This design was run with modified .lib files in place of the original ASAP7 PDK's. Gate delays, capacitances and power were changed (see the excerpt below), so these are not the results of the original ASAP7. The PDK's .lef, .gds and wire RC files are unchanged.

--- src/rtl/pickup_pkg.sv ---
// Shared types and helpers for the Rail Rush pickup pool; lane_centre is also
// used by obstacle_manager so both sprites line up on the same lane centres.
package pickup_pkg;

  typedef enum logic {
    COIN = 1'b0,
    GEM  = 1'b1
  } pickup_kind_t;

  typedef enum logic {
    S_WAIT  = 1'b0,
    S_TRAIL = 1'b1
  } spawn_state_t;

  localparam logic [7:0] RESET_TIMER = 8'd30;
  localparam logic [7:0] WAIT_BASE   = 8'd55;

  function automatic logic [11:0] kind_points(input pickup_kind_t kind,
                                              input logic [11:0]  coinPts,
                                              input logic [11:0]  gemPts);
    return (kind == GEM) ? gemPts : coinPts;
  endfunction

  function automatic logic [11:0] lane_centre(input logic [1:0]  lane,
                                              input logic [11:0] lane0X,
                                              input logic [11:0] pitch);
    return lane0X + ({10'd0, lane} * pitch);
  endfunction

endpackage

--- src/rtl/pickup_spawner.sv ---
// Spawn FSM: decides on each update edge whether a single pickup or the next
// coin of a same-lane trail is requested, and in which lane and kind.
module pickup_spawner
  import pickup_pkg::*;
#(
  parameter int NUM_LANES = 3,
  parameter int TRAIL_LEN = 5,
  parameter int TRAIL_GAP = 6
) (
  input  logic         clock,
  input  logic         reset_n,
  input  logic         update,
  input  logic         clear,
  input  logic [15:0]  lfsr_val,
  output logic         spawn_req,
  output logic [1:0]   spawn_lane,
  output pickup_kind_t spawn_kind
);

  spawn_state_t r_state;
  logic [7:0]   r_timer;
  logic [7:0]   r_gap;
  logic [7:0]   r_remaining;
  logic [1:0]   r_trailLane;

  logic [1:0] w_randLane;
  logic       w_startTrail;
  logic [7:0] w_reload;
  logic       w_unusedLfsr;

  assign w_randLane   = ({1'b0, lfsr_val[5:4]} >= 3'(NUM_LANES)) ? 2'd0 : lfsr_val[5:4];
  assign w_startTrail = (TRAIL_LEN > 1) && lfsr_val[3];
  assign w_reload     = WAIT_BASE + {2'b00, lfsr_val[15:10]};
  assign w_unusedLfsr = ^lfsr_val[2:0];

  // The request is decoded from pre-edge state so the pool can place the
  // pickup on the same update edge that the FSM advances.
  always_comb begin
    spawn_req  = 1'b0;
    spawn_lane = w_randLane;
    spawn_kind = COIN;
    if (update && !clear) begin
      if (r_state == S_WAIT) begin
        if (r_timer == 8'd0) begin
          spawn_req = 1'b1;
          if (!w_startTrail && lfsr_val[9:7] == 3'd7) spawn_kind = GEM;
        end
      end else if (r_gap == 8'd0) begin
        spawn_req  = 1'b1;
        spawn_lane = r_trailLane;
      end
    end
  end

  always_ff @(posedge clock or negedge reset_n) begin
    if (!reset_n) begin
      r_state     <= S_WAIT;
      r_timer     <= RESET_TIMER;
      r_gap       <= 8'd0;
      r_remaining <= 8'd0;
      r_trailLane <= 2'd0;
    end else if (clear) begin
      r_state     <= S_WAIT;
      r_timer     <= RESET_TIMER;
      r_gap       <= 8'd0;
      r_remaining <= 8'd0;
      r_trailLane <= 2'd0;
    end else if (update) begin
      case (r_state)
        S_WAIT: begin
          if (r_timer != 8'd0) begin
            r_timer <= r_timer - 8'd1;
          end else if (w_startTrail) begin
            r_trailLane <= w_randLane;
            r_remaining <= 8'(TRAIL_LEN - 1);
            r_gap       <= 8'(TRAIL_GAP);
            r_state     <= S_TRAIL;
          end else begin
            r_timer <= w_reload;
          end
        end
        S_TRAIL: begin
          if (r_gap != 8'd0) begin
            r_gap <= r_gap - 8'd1;
          end else begin
            // Trail counters advance even when the pool is full and the coin is dropped.
            r_gap       <= 8'(TRAIL_GAP);
            r_remaining <= r_remaining - 8'd1;
            if (r_remaining == 8'd1) begin
              r_timer <= w_reload;
              r_state <= S_WAIT;
            end
          end
        end
        default: r_state <= S_WAIT;
      endcase
    end
  end

endmodule

--- src/rtl/pickup_manager.sv ---
// Parametrised coin/gem pickup pool with spawn FSM, registered collection events
// and per-pixel rendering. Define PICKUP_MAGNET_EN to add the magnet_on input.
module pickup_manager
  import pickup_pkg::*;
#(
  parameter int NUM_SLOTS     = 8,
  parameter int NUM_LANES     = 3,
  parameter int LANE0_X       = 144,
  parameter int LANE_PITCH    = 256,
  parameter int HALF          = 7,
  parameter int TRAIL_LEN     = 5,
  parameter int TRAIL_GAP     = 6,
  parameter int COIN_POINTS   = 50,
  parameter int GEM_POINTS    = 250,
  parameter int COLLECT_RANGE = 35,
  parameter int DEACTIVATE_Y  = 620
) (
  input  logic        clock,
  input  logic        reset_n,
  input  logic        frame_done,
  input  logic        game_active,
  input  logic        clear,
  input  logic [15:0] lfsr_val,
  input  logic [3:0]  speed,
  input  logic [1:0]  player_lane,
  input  logic [9:0]  player_y,
  input  logic [9:0]  row,
  input  logic [9:0]  col,
`ifdef PICKUP_MAGNET_EN
  input  logic        magnet_on,
`endif
  output logic        pickup_pixel,
  output logic        pickup_is_gem,
  output logic        collect_pulse,
  output logic [11:0] collect_points,
  output logic [4:0]  collect_count
);

  logic [NUM_SLOTS-1:0] r_active;
  logic [1:0]           r_lane [NUM_SLOTS];
  logic [9:0]           r_y    [NUM_SLOTS];
  pickup_kind_t         r_kind [NUM_SLOTS];

  logic                 w_update;
  logic                 w_magnet;
  logic [9:0]           w_winLo;
  logic [10:0]          w_winHi;
  logic [NUM_SLOTS-1:0] w_hit;
  logic [NUM_SLOTS-1:0] w_freeOneHot;
  logic [NUM_SLOTS-1:0] w_draw;
  logic [11:0]          w_cx   [NUM_SLOTS];
  logic [4:0]           w_hitCount;
  logic [11:0]          w_hitPoints;
  logic                 w_spawnReq;
  logic [1:0]           w_spawnLane;
  pickup_kind_t         w_spawnKind;

  assign w_update = frame_done && game_active;

`ifdef PICKUP_MAGNET_EN
  assign w_magnet = magnet_on;
`else
  assign w_magnet = 1'b0;
`endif

  assign w_winLo      = (player_y >= 10'(COLLECT_RANGE)) ? player_y - 10'(COLLECT_RANGE) : 10'd0;
  assign w_winHi      = {1'b0, player_y} + 11'd10;
  assign w_freeOneHot = ~r_active & (r_active + {{(NUM_SLOTS-1){1'b0}}, 1'b1});

  pickup_spawner #(
    .NUM_LANES (NUM_LANES),
    .TRAIL_LEN (TRAIL_LEN),
    .TRAIL_GAP (TRAIL_GAP)
  ) u_spawner (
    .clock      (clock),
    .reset_n    (reset_n),
    .update     (w_update),
    .clear      (clear),
    .lfsr_val   (lfsr_val),
    .spawn_req  (w_spawnReq),
    .spawn_lane (w_spawnLane),
    .spawn_kind (w_spawnKind)
  );

  // Simultaneous hits are summed so two pickups in one frame are never lost.
  always_comb begin
    w_hitCount  = 5'd0;
    w_hitPoints = 12'd0;
    for (int i = 0; i < NUM_SLOTS; i++) begin
      w_hit[i] = r_active[i] && (w_magnet || r_lane[i] == player_lane) &&
                 (r_y[i] >= w_winLo) && ({1'b0, r_y[i]} <= w_winHi);
      if (w_hit[i]) begin
        w_hitCount  = w_hitCount + 5'd1;
        w_hitPoints = w_hitPoints + kind_points(r_kind[i], 12'(COIN_POINTS), 12'(GEM_POINTS));
      end
    end
  end

  always_comb begin
    pickup_is_gem = 1'b0;
    for (int i = 0; i < NUM_SLOTS; i++) begin
      w_cx[i]   = lane_centre(r_lane[i], 12'(LANE0_X), 12'(LANE_PITCH));
      w_draw[i] = r_active[i] &&
                  ({2'b00, col} >= w_cx[i] - 12'(HALF)) && ({2'b00, col} < w_cx[i] + 12'(HALF)) &&
                  (row >= r_y[i]) && ({1'b0, row} < {1'b0, r_y[i]} + 11'(2 * HALF));
    end
    for (int i = NUM_SLOTS - 1; i >= 0; i--) begin
      if (w_draw[i]) pickup_is_gem = (r_kind[i] == GEM);
    end
  end

  assign pickup_pixel = |w_draw;

  always_ff @(posedge clock or negedge reset_n) begin
    if (!reset_n) begin
      r_active       <= '0;
      collect_pulse  <= 1'b0;
      collect_points <= 12'd0;
      collect_count  <= 5'd0;
      for (int i = 0; i < NUM_SLOTS; i++) begin
        r_lane[i] <= 2'd0;
        r_y[i]    <= 10'd0;
        r_kind[i] <= COIN;
      end
    end else if (clear) begin
      r_active       <= '0;
      collect_pulse  <= 1'b0;
      collect_points <= 12'd0;
      collect_count  <= 5'd0;
      for (int i = 0; i < NUM_SLOTS; i++) begin
        r_lane[i] <= 2'd0;
        r_y[i]    <= 10'd0;
        r_kind[i] <= COIN;
      end
    end else begin
      collect_pulse  <= 1'b0;
      collect_points <= 12'd0;
      collect_count  <= 5'd0;
      if (w_update) begin
        collect_pulse  <= |w_hit;
        collect_points <= w_hitPoints;
        collect_count  <= w_hitCount;
        // Only slots free before the edge accept a spawn; retiring slots wait a frame.
        for (int i = 0; i < NUM_SLOTS; i++) begin
          if (w_hit[i]) begin
            r_active[i] <= 1'b0;
          end else if (r_active[i]) begin
            if (r_y[i] >= 10'(DEACTIVATE_Y)) r_active[i] <= 1'b0;
            else r_y[i] <= r_y[i] + {6'd0, speed};
          end else if (w_spawnReq && w_freeOneHot[i]) begin
            r_active[i] <= 1'b1;
            r_lane[i]   <= w_spawnLane;
            r_y[i]      <= 10'd0;
            r_kind[i]   <= w_spawnKind;
          end
        end
      end
    end
  end

endmodule
--- config.mk ---
export PLATFORM = asap7
export DESIGN_NAME = pickup_manager
export DESIGN_NICKNAME = d
export VERILOG_FILES = /design/src/rtl/pickup_pkg.sv /design/src/rtl/pickup_spawner.sv /design/src/rtl/pickup_manager.sv
export SDC_FILE = /design/constraint.sdc
export NUM_CORES = 1
export LEC_CHECK = 0
export BC_NLDM_LIB_FILES = /design/modified/asap7sc7p5t_AO_RVT_FF_nldm_211120.lib /design/modified/asap7sc7p5t_INVBUF_RVT_FF_nldm_220122.lib /design/modified/asap7sc7p5t_OA_RVT_FF_nldm_211120.lib /design/modified/asap7sc7p5t_SIMPLE_RVT_FF_nldm_211120.lib /design/modified/asap7sc7p5t_SEQ_RVT_FF_nldm_220123.lib
export BUFFER_PORTS_ARGS = -buffer_cell BUFx3_ASAP7_75t_R
export CORE_MARGIN = 1.5
export CORE_UTILIZATION = 58
export CORNER = BC
export CTS_CLUSTER_DIAMETER = 25
export DETAILED_ROUTE_END_ITERATION = 12
export PLACE_DENSITY = 0.8
export SETUP_SLACK_MARGIN = 30.0
export SYNTH_ARGS = -nofsm -noshare
export SYNTH_HDL_FRONTEND = slang
export SYNTH_SLANG_ARGS = --single-unit
export TNS_END_PERCENT = 50
--- constraint.sdc ---
# times in ps, capacitances in fF
create_clock -name clock -period 2510 [get_ports clock]
set_clock_uncertainty 5 [all_clocks]
set_input_delay 251 -clock clock [delete_from_list [all_inputs] [get_ports clock]]
set_output_delay 251 -clock clock [all_outputs]
set_load 1 [all_outputs]
--- asap7_excerpts/config.mk ---
# Some lines of asap7/config.mk
# A value set with ?= is a default, which the design's own settings replace.
export DONT_USE_CELLS          = *x1p*_ASAP7* *xp*_ASAP7*
export DONT_USE_CELLS          += SDF* ICG*
export PLACE_DENSITY ?= 0.60
export MIN_ROUTING_LAYER       ?= M2
export MIN_CLK_ROUTING_LAYER   ?= M4
export MAX_ROUTING_LAYER       ?= M7
--- asap7_excerpts/tech.lef ---
# Some lines of asap7/lef/asap7_tech_1x_201209.lef
LAYER M2
  TYPE ROUTING ;
  DIRECTION HORIZONTAL ;
  WIDTH 0.018 ;
  PITCH 0.045 0.036 ;
END M2
LAYER M3
  TYPE ROUTING ;
  DIRECTION VERTICAL ;
  PITCH 0.036 ;
  WIDTH 0.018 ;
END M3
LAYER M4
  TYPE ROUTING ;
  DIRECTION HORIZONTAL ;
  PITCH 0.048 ;
  WIDTH 0.024 ;
END M4
LAYER M5
  TYPE ROUTING ;
  DIRECTION VERTICAL ;
  PITCH 0.048 ;
  WIDTH 0.024 ;
END M5
LAYER M6
  TYPE ROUTING ;
  DIRECTION HORIZONTAL ;
  PITCH 0.064 ;
  WIDTH 0.032 ;
END M6
LAYER M7
  TYPE ROUTING ;
  DIRECTION VERTICAL ;
  PITCH 0.064 ;
  WIDTH 0.032 ;
  TYPE ROUTING ;
  DIRECTION VERTICAL ;
END M7
# Some lines of asap7/lef/asap7sc7p5t_28_R_1x_220121a.lef
SITE asap7sc7p5t
  CLASS CORE ;
  SIZE 0.054 BY 0.270 ;
END asap7sc7p5t
--- asap7_excerpts/setRC.tcl ---
# Some lines of asap7/setRC.tcl
# Resistance in kohm and capacitance in fF, per um of wire. Final timing uses extracted values instead.
set_layer_rc -layer M2 -resistance 4.62311E-02 -capacitance 1.84542E-01
set_layer_rc -layer M3 -resistance 3.63251E-02 -capacitance 1.53955E-01
set_layer_rc -layer M4 -resistance 2.03083E-02 -capacitance 1.89434E-01
set_layer_rc -layer M5 -resistance 1.93005E-02 -capacitance 1.71593E-01
set_layer_rc -layer M6 -resistance 1.18619E-02 -capacitance 1.76146E-01
set_layer_rc -layer M7 -resistance 1.25311E-02 -capacitance 1.47030E-01
set_wire_rc -signal -resistance 3.23151E-02 -capacitance 1.73323E-01
set_wire_rc -clock -resistance 5.13971E-02 -capacitance 1.44549E-01
--- asap7_excerpts/modified/cells.lib ---
/* modified .lib (not the original values) */
/* Excerpt of the modified library that the flow read. Cells: for some kinds of gate, the type with
   the most instances after synthesis. Some cells of the worst setup path after layout are included.
   Some of that path's arcs have their delay table, with only the index points near the path's slews
   and loads. Where several tables fit an arc's edges, the slowest sets its delay; tables that set
   no delay on this path are left out. Further tables are examples, with their first few index
   points only. All files have the units and conditions of the first. Other cells, attributes and
   tables are omitted. */
/* /design/modified/asap7sc7p5t_AO_RVT_FF_nldm_211120.lib (modified) */
library (asap7sc7p5t_AO_RVT_FF_nldm_211120) {
  delay_model : table_lookup;
  capacitive_load_unit (1,ff);
  leakage_power_unit : "1pW";
  time_unit : "1ps";
  voltage_unit : "1V";
  input_threshold_pct_fall : 50;
  input_threshold_pct_rise : 50;
  nom_voltage : 0.77;
  output_threshold_pct_fall : 50;
  output_threshold_pct_rise : 50;
  slew_lower_threshold_pct_fall : 10;
  slew_lower_threshold_pct_rise : 10;
  slew_upper_threshold_pct_fall : 90;
  slew_upper_threshold_pct_rise : 90;
  lu_table_template (delay_template_7x7_x1) {
    variable_1 : input_net_transition;
    variable_2 : total_output_net_capacitance;
  }
  cell (AO21x1_ASAP7_75t_R) {
    area : 0.08748;
    leakage_power () {
      value : 185.354;
    }
    pin (Y) {
      direction : output;
      function : "(A1 * A2) + (B)";
    }
    pin (A1) {
      direction : input;
      capacitance : 0.73781;
    }
    pin (A2) {
      direction : input;
      capacitance : 0.754666;
    }
    pin (B) {
      direction : input;
      capacitance : 0.755011;
    }
  }
  cell (AO221x1_ASAP7_75t_R) {
    area : 0.1458;
    pin (Y) {
      direction : output;
      function : "(A1 * A2) + (B1 * B2) + (C)";
      timing () {
        related_pin : "B1";
        timing_sense : positive_unate;
        timing_type : combinational;
        when : "(A1 * !A2 * B2 * !C)";
        cell_fall (delay_template_7x7_x1) {
          index_1 ("40, 80");
          index_2 ("5.76, 11.52, 23.04");
          values ( \
            "67.8887, 89.9008, 133.219", \
            "78.2873, 100.761, 144.341" \
          );
        }
      }
    }
    pin (A1) {
      direction : input;
      capacitance : 0.624034;
    }
    pin (A2) {
      direction : input;
      capacitance : 0.583352;
    }
    pin (B1) {
      direction : input;
      capacitance : 0.678818;
    }
    pin (B2) {
      direction : input;
      capacitance : 0.639727;
    }
    pin (C) {
      direction : input;
      capacitance : 0.63595;
    }
  }
}
/* /design/modified/asap7sc7p5t_INVBUF_RVT_FF_nldm_220122.lib (modified) */
library (asap7sc7p5t_INVBUF_RVT_FF_nldm_211120) {
  lu_table_template (delay_template_7x7_x1) {
    variable_1 : input_net_transition;
    variable_2 : total_output_net_capacitance;
  }
  cell (BUFx2_ASAP7_75t_R) {
    area : 0.0729;
    leakage_power () {
      value : 122.64;
    }
    pin (Y) {
      direction : output;
      function : "A";
    }
    pin (A) {
      direction : input;
      capacitance : 0.588583;
    }
  }
  cell (BUFx3_ASAP7_75t_R) {
    area : 0.08748;
    pin (Y) {
      direction : output;
      function : "A";
      timing () {
        related_pin : "A";
        timing_sense : positive_unate;
        timing_type : combinational;
        cell_rise (delay_template_7x7_x1) {
          index_1 ("5, 10");
          index_2 ("23.04, 46.08");
          values ( \
            "40.6602, 66.7631", \
            "42.567, 68.666" \
          );
        }
      }
    }
    pin (A) {
      direction : input;
      capacitance : 0.707383;
    }
  }
  cell (INVx1_ASAP7_75t_R) {
    area : 0.04374;
    leakage_power () {
      value : 80.562;
    }
    pin (Y) {
      direction : output;
      function : "!A";
      timing () {
        related_pin : "A";
        timing_sense : negative_unate;
        timing_type : combinational;
        cell_rise (delay_template_7x7_x1) {
          index_1 ("20, 40");
          index_2 ("1.44, 2.88, 5.76");
          values ( \
            "18.834, 26.2011, 38.595", \
            "25.0795, 34.9483, 49.892" \
          );
        }
      }
    }
    pin (A) {
      direction : input;
      capacitance : 0.608507;
    }
  }
}
/* /design/modified/asap7sc7p5t_OA_RVT_FF_nldm_211120.lib (modified) */
library (asap7sc7p5t_OA_RVT_FF_nldm_211120) {
  lu_table_template (delay_template_7x7_x1) {
    variable_1 : input_net_transition;
    variable_2 : total_output_net_capacitance;
  }
  cell (OA21x2_ASAP7_75t_R) {
    area : 0.10206;
    leakage_power () {
      value : 241.522;
    }
    pin (Y) {
      direction : output;
      function : "(A1 * B) + (A2 * B)";
    }
    pin (A1) {
      direction : input;
      capacitance : 0.711111;
    }
    pin (A2) {
      direction : input;
      capacitance : 0.745763;
    }
    pin (B) {
      direction : input;
      capacitance : 0.731769;
    }
  }
  cell (OAI21x1_ASAP7_75t_R) {
    area : 0.11664;
    pin (Y) {
      direction : output;
      function : "(!A1 * !A2) + (!B)";
      timing () {
        related_pin : "B";
        timing_sense : negative_unate;
        timing_type : combinational;
        when : "(!A1 * A2)";
        cell_fall (delay_template_7x7_x1) {
          index_1 ("20, 40");
          index_2 ("1.44, 2.88, 5.76");
          values ( \
            "16.3171, 21.1744, 29.4502", \
            "20.5808, 26.9064, 37.2787" \
          );
        }
      }
    }
    pin (A1) {
      direction : input;
      capacitance : 1.42509;
    }
    pin (A2) {
      direction : input;
      capacitance : 1.24076;
    }
    pin (B) {
      direction : input;
      capacitance : 1.58572;
    }
  }
}
/* /design/modified/asap7sc7p5t_SIMPLE_RVT_FF_nldm_211120.lib (modified) */
library (asap7sc7p5t_SIMPLE_RVT_FF_nldm_250407) {
  lu_table_template (delay_template_7x7) {
    variable_1 : input_net_transition;
    variable_2 : total_output_net_capacitance;
  }
  power_lut_template (power_template_7x7) {
    variable_1 : input_transition_time;
    variable_2 : total_output_net_capacitance;
  }
  cell (AND2x2_ASAP7_75t_R) {
    area : 0.08748;
    pin (Y) {
      direction : output;
      function : "(A * B)";
      timing () {
        related_pin : "B";
        timing_sense : positive_unate;
        timing_type : combinational;
        cell_rise (delay_template_7x7) {
          index_1 ("5, 10, 20");
          index_2 ("1.44, 2.88, 5.76");
          values ( \
            "24.1573, 28.3262, 35.4943", \
            "26.5723, 30.7231, 37.9134", \
            "30.9988, 35.1475, 42.3718" \
          );
        }
      }
    }
    pin (A) {
      direction : input;
      capacitance : 0.582493;
    }
    pin (B) {
      direction : input;
      capacitance : 0.594321;
    }
  }
  cell (AND3x1_ASAP7_75t_R) {
    area : 0.08748;
    cell_leakage_power : 78.6684;
    leakage_power () {
      value : 78.6684;
    }
    pin (Y) {
      direction : output;
      function : "(A * B * C)";
    }
    pin (A) {
      direction : input;
      capacitance : 0.672922;
    }
    pin (B) {
      direction : input;
      capacitance : 0.63082;
    }
    pin (C) {
      direction : input;
      capacitance : 0.66478;
    }
  }
  cell (FAx1_ASAP7_75t_R) {
    area : 0.20412;
    pin (CON) {
      direction : output;
      function : "(!A * !B) + (!A * !CI) + (!B * !CI)";
    }
    pin (SN) {
      direction : output;
      function : "(A * B * !CI) + (A * !B * CI) + (!A * B * CI) + (!A * !B * !CI)";
      timing () {
        related_pin : "CON";
        timing_sense : negative_unate;
        timing_type : combinational_rise;
        when : "(!A * !B * CI)";
        cell_rise (delay_template_7x7) {
          index_1 ("40, 80, 160");
          index_2 ("0.72, 1.44, 2.88");
          values ( \
            "21.647, 27.3699, 36.6718", \
            "28.3822, 35.9258, 48.429", \
            "37.805, 47.6852, 64.2535" \
          );
        }
      }
    }
    pin (A) {
      direction : input;
      capacitance : 2.3702;
    }
    pin (B) {
      direction : input;
      capacitance : 2.6007;
    }
    pin (CI) {
      direction : input;
      capacitance : 1.9155;
    }
  }
  cell (MAJx2_ASAP7_75t_R) {
    area : 0.13122;
    cell_leakage_power : 288.595;
    leakage_power () {
      value : 288.595;
    }
    pin (Y) {
      direction : output;
      function : "(A * B) + (A * C) + (B * C)";
      internal_power () {
        related_pin : "C";
        rise_power (power_template_7x7) {
          index_1 ("5, 10");
          index_2 ("1.44, 2.88, 5.76");
          values ( \
            "0.432234, 0.443281, 0.457993", \
            "0.426482, 0.437729, 0.453663" \
          );
        }
      }
    }
    pin (A) {
      direction : input;
      capacitance : 0.765703;
    }
    pin (B) {
      direction : input;
      capacitance : 1.45081;
    }
    pin (C) {
      direction : input;
      capacitance : 1.24939;
    }
  }
  cell (NAND2x1_ASAP7_75t_R) {
    area : 0.08748;
    cell_leakage_power : 132.171;
    leakage_power () {
      value : 132.171;
    }
    pin (Y) {
      direction : output;
      function : "(!A) + (!B)";
      timing () {
        related_pin : "A";
        timing_sense : negative_unate;
        timing_type : combinational;
        cell_rise (delay_template_7x7) {
          index_1 ("20, 40");
          index_2 ("0.72, 1.44");
          values ( \
            "14.1384, 16.8945", \
            "18.9664, 22.5085" \
          );
        }
      }
    }
    pin (A) {
      direction : input;
      capacitance : 1.10056;
    }
    pin (B) {
      direction : input;
      capacitance : 1.10216;
    }
  }
  cell (NOR2x1_ASAP7_75t_R) {
    area : 0.08748;
    cell_leakage_power : 106.884;
    leakage_power () {
      value : 106.884;
    }
    pin (Y) {
      direction : output;
      function : "(!A * !B)";
      timing () {
        related_pin : "A";
        timing_sense : negative_unate;
        timing_type : combinational;
        cell_fall (delay_template_7x7) {
          index_1 ("20, 40, 80, 160");
          index_2 ("0.72, 1.44");
          values ( \
            "11.5223, 13.9665", \
            "14.8319, 18.0484", \
            "19.3262, 23.4585", \
            "25.5062, 30.8455" \
          );
        }
      }
    }
    pin (A) {
      direction : input;
      capacitance : 1.30733;
    }
    pin (B) {
      direction : input;
      capacitance : 1.32503;
    }
  }
  cell (OR3x1_ASAP7_75t_R) {
    area : 0.08748;
    cell_leakage_power : 144.157;
    leakage_power () {
      value : 144.157;
    }
    pin (Y) {
      direction : output;
      function : "(A) + (B) + (C)";
      timing () {
        related_pin : "A";
        timing_sense : positive_unate;
        timing_type : combinational;
        cell_fall (delay_template_7x7) {
          index_1 ("40, 80, 160");
          index_2 ("2.88, 5.76, 11.52");
          values ( \
            "61.7173, 75.5968, 100.903", \
            "74.0585, 87.9932, 113.7", \
            "93.269, 107.358, 132.942" \
          );
        }
      }
    }
    pin (A) {
      direction : input;
      capacitance : 0.679843;
    }
    pin (B) {
      direction : input;
      capacitance : 0.637714;
    }
    pin (C) {
      direction : input;
      capacitance : 0.672119;
    }
  }
  cell (TIEHIx1_ASAP7_75t_R) {
    area : 0.04374;
    cell_leakage_power : 1.20214;
    leakage_power () {
      value : 1.20214;
    }
    pin (H) {
      direction : output;
      function : "1";
    }
  }
  cell (XNOR2x2_ASAP7_75t_R) {
    area : 0.16038;
    cell_leakage_power : 208.393;
    leakage_power () {
      value : 208.393;
    }
    pin (Y) {
      direction : output;
      function : "(A * B) + (!A * !B)";
      timing () {
        related_pin : "A";
        timing_sense : negative_unate;
        timing_type : combinational;
        when : "!B";
        cell_fall (delay_template_7x7) {
          index_1 ("20, 40, 80");
          index_2 ("1.44, 2.88");
          values ( \
            "37.2681, 40.6544", \
            "41.5465, 44.9333", \
            "47.4214, 50.8011" \
          );
        }
      }
      internal_power () {
        related_pin : "B";
        rise_power (power_template_7x7) {
          index_1 ("5, 10");
          index_2 ("1.44, 2.88, 5.76");
          values ( \
            "0.909695, 0.924051, 0.936234", \
            "0.901004, 0.914501, 0.92743" \
          );
        }
      }
    }
    pin (A) {
      direction : input;
      capacitance : 1.00648;
    }
    pin (B) {
      direction : input;
      capacitance : 0.943336;
    }
  }
}
/* /design/modified/asap7sc7p5t_SEQ_RVT_FF_nldm_220123.lib (modified) */
library (asap7sc7p5t_SEQ_RVT_FF_nldm_220123) {
  lu_table_template (delay_template_7x7) {
    variable_1 : input_net_transition;
    variable_2 : total_output_net_capacitance;
  }
  power_lut_template (passive_power_template_7x1) {
    variable_1 : input_transition_time;
  }
  cell (DFFASRHQNx1_ASAP7_75t_R) {
    area : 0.37908;
    leakage_power () {
      value : 343.208;
    }
    pin (QN) {
      direction : output;
      function : "IQN";
      timing () {
        related_pin : "CLK";
        timing_sense : non_unate;
        timing_type : rising_edge;
        cell_rise (delay_template_7x7) {
          index_1 ("5, 10");
          index_2 ("0.72, 1.44");
          values ( \
            "64.2824, 70.4279", \
            "66.9187, 73.0817" \
          );
        }
      }
    }
    pin (CLK) {
      direction : input;
      capacitance : 0.664161;
      internal_power () {
        when : "(!D * !RESETN * !SETN * !QN)";
        rise_power (passive_power_template_7x1) {
          index_1 ("5, 10, 20");
          values ( \
            "0.2007, 0.197796, 0.194983" \
          );
        }
      }
    }
    pin (D) {
      direction : input;
      capacitance : 0.822926;
    }
    pin (RESETN) {
      direction : input;
      capacitance : 1.05984;
    }
    pin (SETN) {
      direction : input;
      capacitance : 1.53709;
    }
    ff (IQN,IQNN) {
      clear : "!SETN";
      clocked_on : "CLK";
      next_state : "!D";
      preset : "!RESETN";
    }
  }
}
Results with the modified .lib:
* Yosys cells after proc, flatten, opt, wreduce, memory -nomap -nowiden *
Cells that the tools add are included.

cells by class
  add/sub/neg operators = 61
  muxes and demuxes = 202
  bitwise logic cells = 3
  eq/ne operators = 41
  $lt $le $gt $ge = 58
  reductions and logical operators = 113

operator list
  kind                                                                  count
  10-bit two-way mux                                                    33
  8-bit two-way mux                                                     29
  10-bit greater-or-equal comparator                                    16
  80-bit two-way mux                                                    2
  10-bit by 4-bit adder with 11-bit output, second input constant       9
  11-bit by 3-bit adder with 12-bit output, second input constant       8
  10-bit by 12-bit greater-or-equal comparator with 1-bit output        8
  10-bit by 12-bit less-than comparator with 1-bit output               8
  12-bit two-way mux                                                    8
  11-bit by 3-bit subtractor with 12-bit output, second input constant  8
  8-bit by 10-bit adder with 11-bit output, first input constant        8
  10-bit by 11-bit <= comparator with 1-bit output                      8
  10-bit by 11-bit less-than comparator with 1-bit output               8
  1-bit two-way mux                                                     81
  10-bit by 4-bit adder with 10-bit output                              8
  10-bit greater-or-equal comparator, second input constant             8
  4-bit AND reduction                                                   19
  12-bit by 8-bit adder with 12-bit output                              6
  2-bit two-way mux                                                     34
  1-bit logical AND                                                     67
  8-bit one-hot mux with 2 select lines                                 3
  5-bit two-way mux                                                     8
  2-bit inequality test, second input constant                          18
  3-bit inequality test, second input constant                          12
  26 further kinds                                                      61

storage, ports and cells
  bits in registers = 157
  logic and storage cells = 511
  input port bits = 57
  output and inout port bits = 20

* Depth between registers and ports, before layout *
  depth in word-level cells = 22
  gate-level depth with buffers = 34
  depth with buffers taken out = 30

* By module *
From an unflattened synthesis, not the netlist that was laid out.

second synthesis, totals
  cell total of the unflattened synthesis = 2,302
  area, all modules = 279.746 µm²

by module, submodules not included
  module          area each (µm²)  instances  cells an instance
  pickup_manager  250.499          1          2,092
  pickup_spawner  29.247           1          210

* Least setup slack after synthesis *
No wires, ideal clock.

  path kind = input -> register
  from = in player_y[1]
  to = reg collect_points[7]
  arrival = 1,399.8 ps
  path buffers = 3
  cell stages on the path = 33
  setup slack = 1,078.8 ps
  data required time = 2,478.6 ps
  cell sequence = BUFx4f AOI211x1 AO21x1 BUFx3 AND2x2 BUFx3 AO222x2 AO31x2 AO222x2 AO22x2 OR3x1 XNOR2x2 AND2x2 XNOR2x2 MAJx2 AND2x2 MAJx2 XNOR2x2 INVx1 OA211x2 FAx1 NAND2x1 OAI21x1 FAx1 INVx1 FAx1 NOR2x1 AO21x1 INVx1 FAx1 INVx1 NAND2x1 OA211x2

on the way
  word-level cells in the longest chain between the ends = 22

ends and longest elaborated chain
  what                                                                                                                            RTL line               source
  start: declaration                                                                                                              pickup_manager.sv:26   input logic [9:0] player_y,
  10-bit by 6-bit subtractor with 10-bit output or 10-bit by 6-bit greater-or-equal comparator with 1-bit output (tied branches)  pickup_manager.sv:66   assign w_winLo = (player_y >= 10'(COLLECT_RANGE)) ? player_y - 10'(COLLECT_RANGE) : 10'd0;
  10-bit two-way mux                                                                                                              pickup_manager.sv:66
  10-bit greater-or-equal comparator                                                                                              pickup_manager.sv:91   (r_y[i] >= w_winLo) && ({1'b0, r_y[i]} <= w_winHi);
  1-bit logical AND                                                                                                               pickup_manager.sv:90   w_hit[i] = r_active[i] && (w_magnet || r_lane[i] == player_lane) &&
  1-bit logical AND                                                                                                               pickup_manager.sv:91
  8-bit two-way mux                                                                                                               pickup_manager.sv:92   if (w_hit[i]) begin
  8-bit by 8-bit adder with 9-bit output                                                                                          pickup_manager.sv:94   w_hitPoints = w_hitPoints + kind_points(r_kind[i], 12'(COIN_POINTS), 12'(GEM_POINTS));
  9-bit two-way mux                                                                                                               pickup_manager.sv:92
  (+6 left out)                                                                                                                   -
  12-bit by 8-bit adder with 12-bit output                                                                                        pickup_manager.sv:94
  12-bit two-way mux                                                                                                              pickup_manager.sv:92
  12-bit by 8-bit adder with 12-bit output                                                                                        pickup_manager.sv:94
  12-bit two-way mux                                                                                                              pickup_manager.sv:92
  12-bit by 8-bit adder with 12-bit output                                                                                        pickup_manager.sv:94
  12-bit two-way mux *                                                                                                            pickup_manager.sv:92
  12-bit two-way mux *                                                                                                            pickup_manager.sv:139  if (w_update) begin
  12-bit two-way mux *                                                                                                            pickup_manager.sv:125  end else if (clear) begin
  end signal: assignment                                                                                                          pickup_manager.sv:141  collect_points <= w_hitPoints;
  end: declaration                                                                                                                pickup_manager.sv:35   output logic [11:0] collect_points,

Every way passes the cells marked *; elsewhere a longest branch is shown, timed or not.
A chain may end at the register's enable or synchronous reset.

* Worst setup path after layout *
Same ends and word-level chain as after synthesis.

* The excerpt's cells in the synthesized netlist *
instances and area
  cell                           count  area of all instances (µm²)
  BUFx2                          205    14.944
  AO21x1                         179    15.659
  INVx1                          167    7.305
  DFFASRHQNx1                    152    57.620
  MAJx2                          142    18.633
  OR3x1                          126    11.022
  AND3x1                         119    10.410
  OA21x2                         112    11.431
  XNOR2x2                        108    17.321
  NAND2x1                        93     8.136
  AND2x2                         92     8.048
  NOR2x1                         82     7.173
  OAI21x1                        70     8.165
  AO221x1                        46     6.707
  FAx1                           24     4.899
  BUFx3                          5      0.437
  TIEHIx1                        1      0.044
  types not in the excerpt (33)  492    62.781
  total                          2,215  270.736

* Slew, load and delay along the final worst setup path *
With extracted wires. A load is pins plus wire; the timer also models wire resistance, so a delay can differ from the table's value at that load.

launch
  path kind = input -> register
  input arrival = 251.0 ps

arcs
  cell           timing arc  transitions   wire delay to the input (ps)  slew at the input (ps)  fanout  load capacitance (fF)  cell delay (ps)
  BUFx3          A -> Y      rise -> rise  0.0                           0.1                     33      34.47                  36.9
  AOI211x1       A1 -> Y     rise -> fall  15.8                          113.1                   10      9.73                   109.3
  AO21x1         A1 -> Y     fall -> fall  2.2                           177.4                   4       3.86                   78.3
  AO221x1        B1 -> Y     fall -> fall  0.3                           40.3                    15      18.80                  112.9
  AO222x2        A2 -> Y     fall -> fall  3.7                           169.2                   1       1.34                   84.1
  AO31x2         B -> Y      fall -> fall  0.2                           22.2                    1       1.27                   31.0
  AO222x2        B1 -> Y     fall -> fall  0.2                           11.8                    2       2.33                   53.2
  AO22x2         B1 -> Y     fall -> fall  0.2                           27.9                    13      14.77                  67.2
  OR3x1          A -> Y      fall -> fall  5.9                           74.1                    4       4.50                   80.0
  XNOR2x2        B -> Y      fall -> rise  0.1                           53.7                    1       0.63                   37.6
  AND2x2         B -> Y      rise -> rise  0.0                           10.7                    2       2.17                   28.9
  XNOR2x2        A -> Y      rise -> fall  0.2                           20.5                    2       2.54                   39.9
  (+9 left out)  -           -             -                             -                       -       -                      -
  OAI21x1        B -> Y      rise -> fall  0.1                           29.3                    2       4.10                   27.7
  FAx1           B -> CON    fall -> rise  0.1                           43.2                    1       0.68                   32.2
  INVx1          A -> Y      rise -> fall  0.0                           49.0                    2       3.61                   36.1
  FAx1           CI -> SN    fall -> rise  0.3                           47.6                    1       1.44                   58.0
  NOR2x1         A -> Y      rise -> fall  0.1                           65.0                    1       0.85                   18.3
  AO21x1         B -> Y      fall -> fall  0.1                           21.7                    3       2.67                   38.7
  INVx1          A -> Y      fall -> rise  0.1                           29.2                    1       2.64                   28.8
  FAx1           B -> CON    rise -> fall  0.2                           36.9                    2       1.86                   33.5
  FAx1           CON -> SN   fall -> rise  0.0                           52.3                    1       0.71                   23.6
  INVx1          A -> Y      rise -> fall  0.0                           49.7                    1       1.08                   19.4
  NAND2x1        A -> Y      fall -> rise  0.0                           24.9                    1       0.59                   14.8
  OA211x2        B -> Y      rise -> rise  0.0                           23.1                    1       0.93                   31.4

end of the path
  arrival = 1,659.6 ps
  data required time = 2,563.7 ps
  setup slack = 904.2 ps

Results with the modified .lib:
==> summary.txt <==
Layout
  • Layout Cells excl Fill: 2419
  • Share of layout cells above drive strength 1: 0.358
  • FF/Latch Area: 57.6 um^2
  • Nets@finish: 2329
  • Area occupied by multi-input gates: 190 um^2
  • P&R area growth vs syn: 4.06%
  • Fin util: 0.613
  • Number of inserted diodes: 0
  • Design Area, Final: 282 um^2
  • Fill count: 2369

Timing
  • RSZ-0062 raised after global routing: no
  • FMAX: 623 MHz
  • Final Max Slew Viols: 0
  • Final Hold Slack: 69.6 ps
  • Fin. Hold Viols: 0
  • Final Setup Violations: 0
  • Period utilisation layout: 0.640
  • Sum Neg Setup Slack: 0 ps
  • Period minus WS final: 1606 ps
  • Slew headroom: 0.314
  • Worst slew pin tran: 220 ps

Pwr
  • Pwr/cell area: 816 mW/mm^2
  • Max rail drop VDD: 0.000647 V
  • LEAKAGE: 0.321 uW

Logic synthesis
  • Post-synthesis sequential element count: 152
  • Syn Inst Count: 2215
  • Mean post-synth cell area: 0.122 um^2
  • Top post-synthesis cells by area: DFFASRHQNx1 21%, MAJx2 6.9%, XNOR2x2 6.4%
  • Main synth FF type: DFFASRHQNx1
  • Area share of the largest cell type after synthesis: 0.213
  • Seq/Total Area, Yosys: 0.213
  • Distinct cell type count after synthesis: 50
  • Fraction of registers with async set/reset: 1.00
  • Yosys Warn Count: 1
  • Mapped Area: 271 um^2
  • Largest area contributor in the synthesized netlist: DFFASRHQNx1

Place
  • Placed Cells: 2387
  • Final HPWL DP: 4.91 mm
  • PortBufs: 69
  • Post-DP Area: 273 um^2
  • GPL Wtd Cong: 0.621

Global routing
  • Global-route wire length before repair: 9.97 mm
  • Grt total ovfl: 0
  • Largest net degree at the start of global routing: 77
  • Total track usage: 0.126
  • Number of global-route vias before repair: 19200

Drt
  • Routed wl M4: 859 um
  • Routed len/inst: 2.72 um
  • Post-Route WL: 6.59 mm
  • Remaining antenna violation count after routing: 0
  • # DRC: 0
  • Via count: 21900
  • Drt pass-1 iters: 5
  • Routed M3 length: 3.43 mm
  • M2 WL: 2.10 mm
  • 1st-iter DRT viols: 756
  • Via density: 9.06

Setup path
  • Maximum fanout along the worst path: 33
  • Worst Setup End Kind: register
  • CP max stage cell: AO221x1
  • WP data required: 2564 ps
  • Arrival time worst endpoint: 1660 ps
  • R2r worst-path depth: 30
  • Worst path max stage delay: 113 ps
  • CP Class: primary input to register
  • Critical path depth: 31
  • Buf/Inv on CP: 5
  • Worst path top cell family by delay: compound AO/OA/AOI/OAI gates
  • Worst setup SP type: primary input

Die
  • Die Span Y: 24.6 um
  • Num rows: 79
  • I/O pin count: 77
  • Initial core utilization: 0.589
  • Die area: 605 um^2
  • Core area: 460 um^2
  • Die width: 24.6 um

Flow run
  • Max-cap violations: 0

Clock tree
  • CTS tree: built
  • Clock slew at reported path FFs: 19 ps
  • CTS max path bufs: 2
  • Post-CTS setup buffer count: 0
  • Htree depth: 4
  • Worst-skew pair later-pin latency: 88 ps
  • Hold_buf cts: 0
  • CTS root buffer: BUFx8
  • Post-CTS sizing: 0
  • CTS Buf Count: 17
  • # clock sinks: 152

Run status
  • Outcome: finished clean

Min path
  • Hold Path Depth: 1
  • Worst hold path class: register to register
==> cell families (layout without fill, tap and decap cells) <==
| logic type | count (synthesis) | in the layout | share of synthesized area |
|---|---|---|---|
| fa+ha+maj | 166 | 166 | 0.0869 |
| flops | 152 | 152 | 0.213 |
| simple gates | 694 | 694 | 0.234 |
| other cells | 2 | 155 | 0.000323 |
| compound gates | 672 | 672 | 0.293 |
| xor+xnor | 149 | 149 | 0.0884 |
| buf+inv | 380 | 273 | 0.0851 |
==> power by group <==
group          internal (uW)  switching [uW]
Clock                   35.7            56.5
Sequential              38.6            11.1
Combinational           32.7            54.9
==> per-stage QoR <==
| stage | total power (uW) | worst slack, ps |
|---|---|---|
| floorplan | 125 | 1079 |
| detailed placement | 137 | 838 |
| global placement | 135 | 844 |
| CTS | 229 | 920 |
| global route | 237 | 872 |
| finish | 230 | 904 |
==> placed cells by master, fill, tap and decap left out, types with 16 or more instances in the layout <==
master         n
AOI21x1       37
BUFx3         73
AND3x1       119
NAND2x1       93
INVx1        167
NOR2x1        82
OR2x2         84
XNOR2x2      108
OA21x2       112
AO22x1        25
XOR2x2        39
BUFx16f       16
AO32x1        33
OAI22x1       19
OR3x1        126
MAJx2        142
TIEHIx1      152
OR4x1         24
DFFASRHQNx1  152
FAx1          24
OA22x2        22
AO221x1       46
AO21x1       179
OA211x2       58
OAI21x1       70
AND2x2        92
AND4x1        36
==> flip-flops by register name (all words and copies together), names as in the netlist <==
| name | count |
|---|---|
| r_kind | 8 |
| u_spawner.r_state | 1 |
| u_spawner.r_gap | 8 |
| collect_pulse | 1 |
| u_spawner.r_remaining | 8 |
| r_lane | 16 |
| u_spawner.r_timer | 8 |
| collect_count | 4 |
| collect_points | 8 |
| u_spawner.r_trailLane | 2 |
| r_y | 80 |
| r_active | 8 |
==> worst paths after layout <==
kind                                             startpoint                          endpoint  slack, ps
min in group asynchronous                           reset_n                r_y[1]$_DFFE_PN0P_        151
max in group asynchronous                           reset_n            r_lane[13]$_DFFE_PN0P_       2182
hold reg to reg            u_spawner.r_timer[7]$_DFFE_PN0P_  u_spawner.r_timer[7]$_DFFE_PN0P_         70
setup / recovery                                player_y[1]       collect_points[7]$_DFF_PN0_        904
setup reg to reg                        r_y[77]$_DFFE_PN0P_       collect_points[7]$_DFF_PN0_       1139
hold / removal             u_spawner.r_timer[7]$_DFFE_PN0P_  u_spawner.r_timer[7]$_DFFE_PN0P_         70
==> synth_stat cells (2+ instances only) <==
| cell type | instances |
|---|---|
| OR4x1 | 24 |
| OR3x1 | 126 |
| OA211x2 | 58 |
| BUFx3 | 5 |
| AOI211x1 | 11 |
| NAND3x1 | 7 |
| OR2x2 | 84 |
| AO22x1 | 25 |
| OR5x1 | 14 |
| INVx1 | 167 |
| XNOR2x2 | 108 |
| XOR2x2 | 39 |
| NAND2x1 | 93 |
| MAJx2 | 142 |
| AO221x1 | 46 |
| AO22x2 | 2 |
| XNOR2x1 | 2 |
| AND2x2 | 92 |
| OAI21x1 | 70 |
| AO211x2 | 7 |
| AOI22x1 | 11 |
| AOI221x1 | 5 |
| AO32x1 | 33 |
| AND3x1 | 119 |
| DFFASRHQNx1 | 152 |
| OAI22x1 | 19 |
| OA31x2 | 2 |
| AO21x1 | 179 |
| AO31x2 | 7 |
| OA22x2 | 22 |
| AOI21x1 | 37 |
| NOR3x1 | 6 |
| OA222x2 | 9 |
| AO222x2 | 14 |
| FAx1 | 24 |
| NOR2x1 | 82 |
| AND5x1 | 9 |
| BUFx2 | 205 |
| AND4x1 | 36 |
| OA21x2 | 112 |
==> layer usage <==
layer / vias to the layer above / part of all wire / GRT usage
M1: 7805 / - / -
M5: 14 / 0.029 / 0.0330
M2: 12200 / 0.32 / 0.287
M7: - / 0 / 0
M6: 0 / 0.0020 / 0
M3: 1799 / 0.52 / 0.271
M4: 138 / 0.13 / 0.0210
==> area by class of cell <==
| cell class | instances | area share |
|---|---|---|
| inverters | 167 | 0.0259 |
| well taps | 158 | 0.0164 |
| tie cells | 155 | 0.0241 |
| multi-input cells | 1681 | 0.674 |
| repair buffers | 74 | 0.0233 |
| flip-flops and latches | 152 | 0.205 |
| clock inverters | 12 | 0.0105 |
| clock buffers | 20 | 0.0210 |
Note: power is estimated with default switching activity, not from simulation.
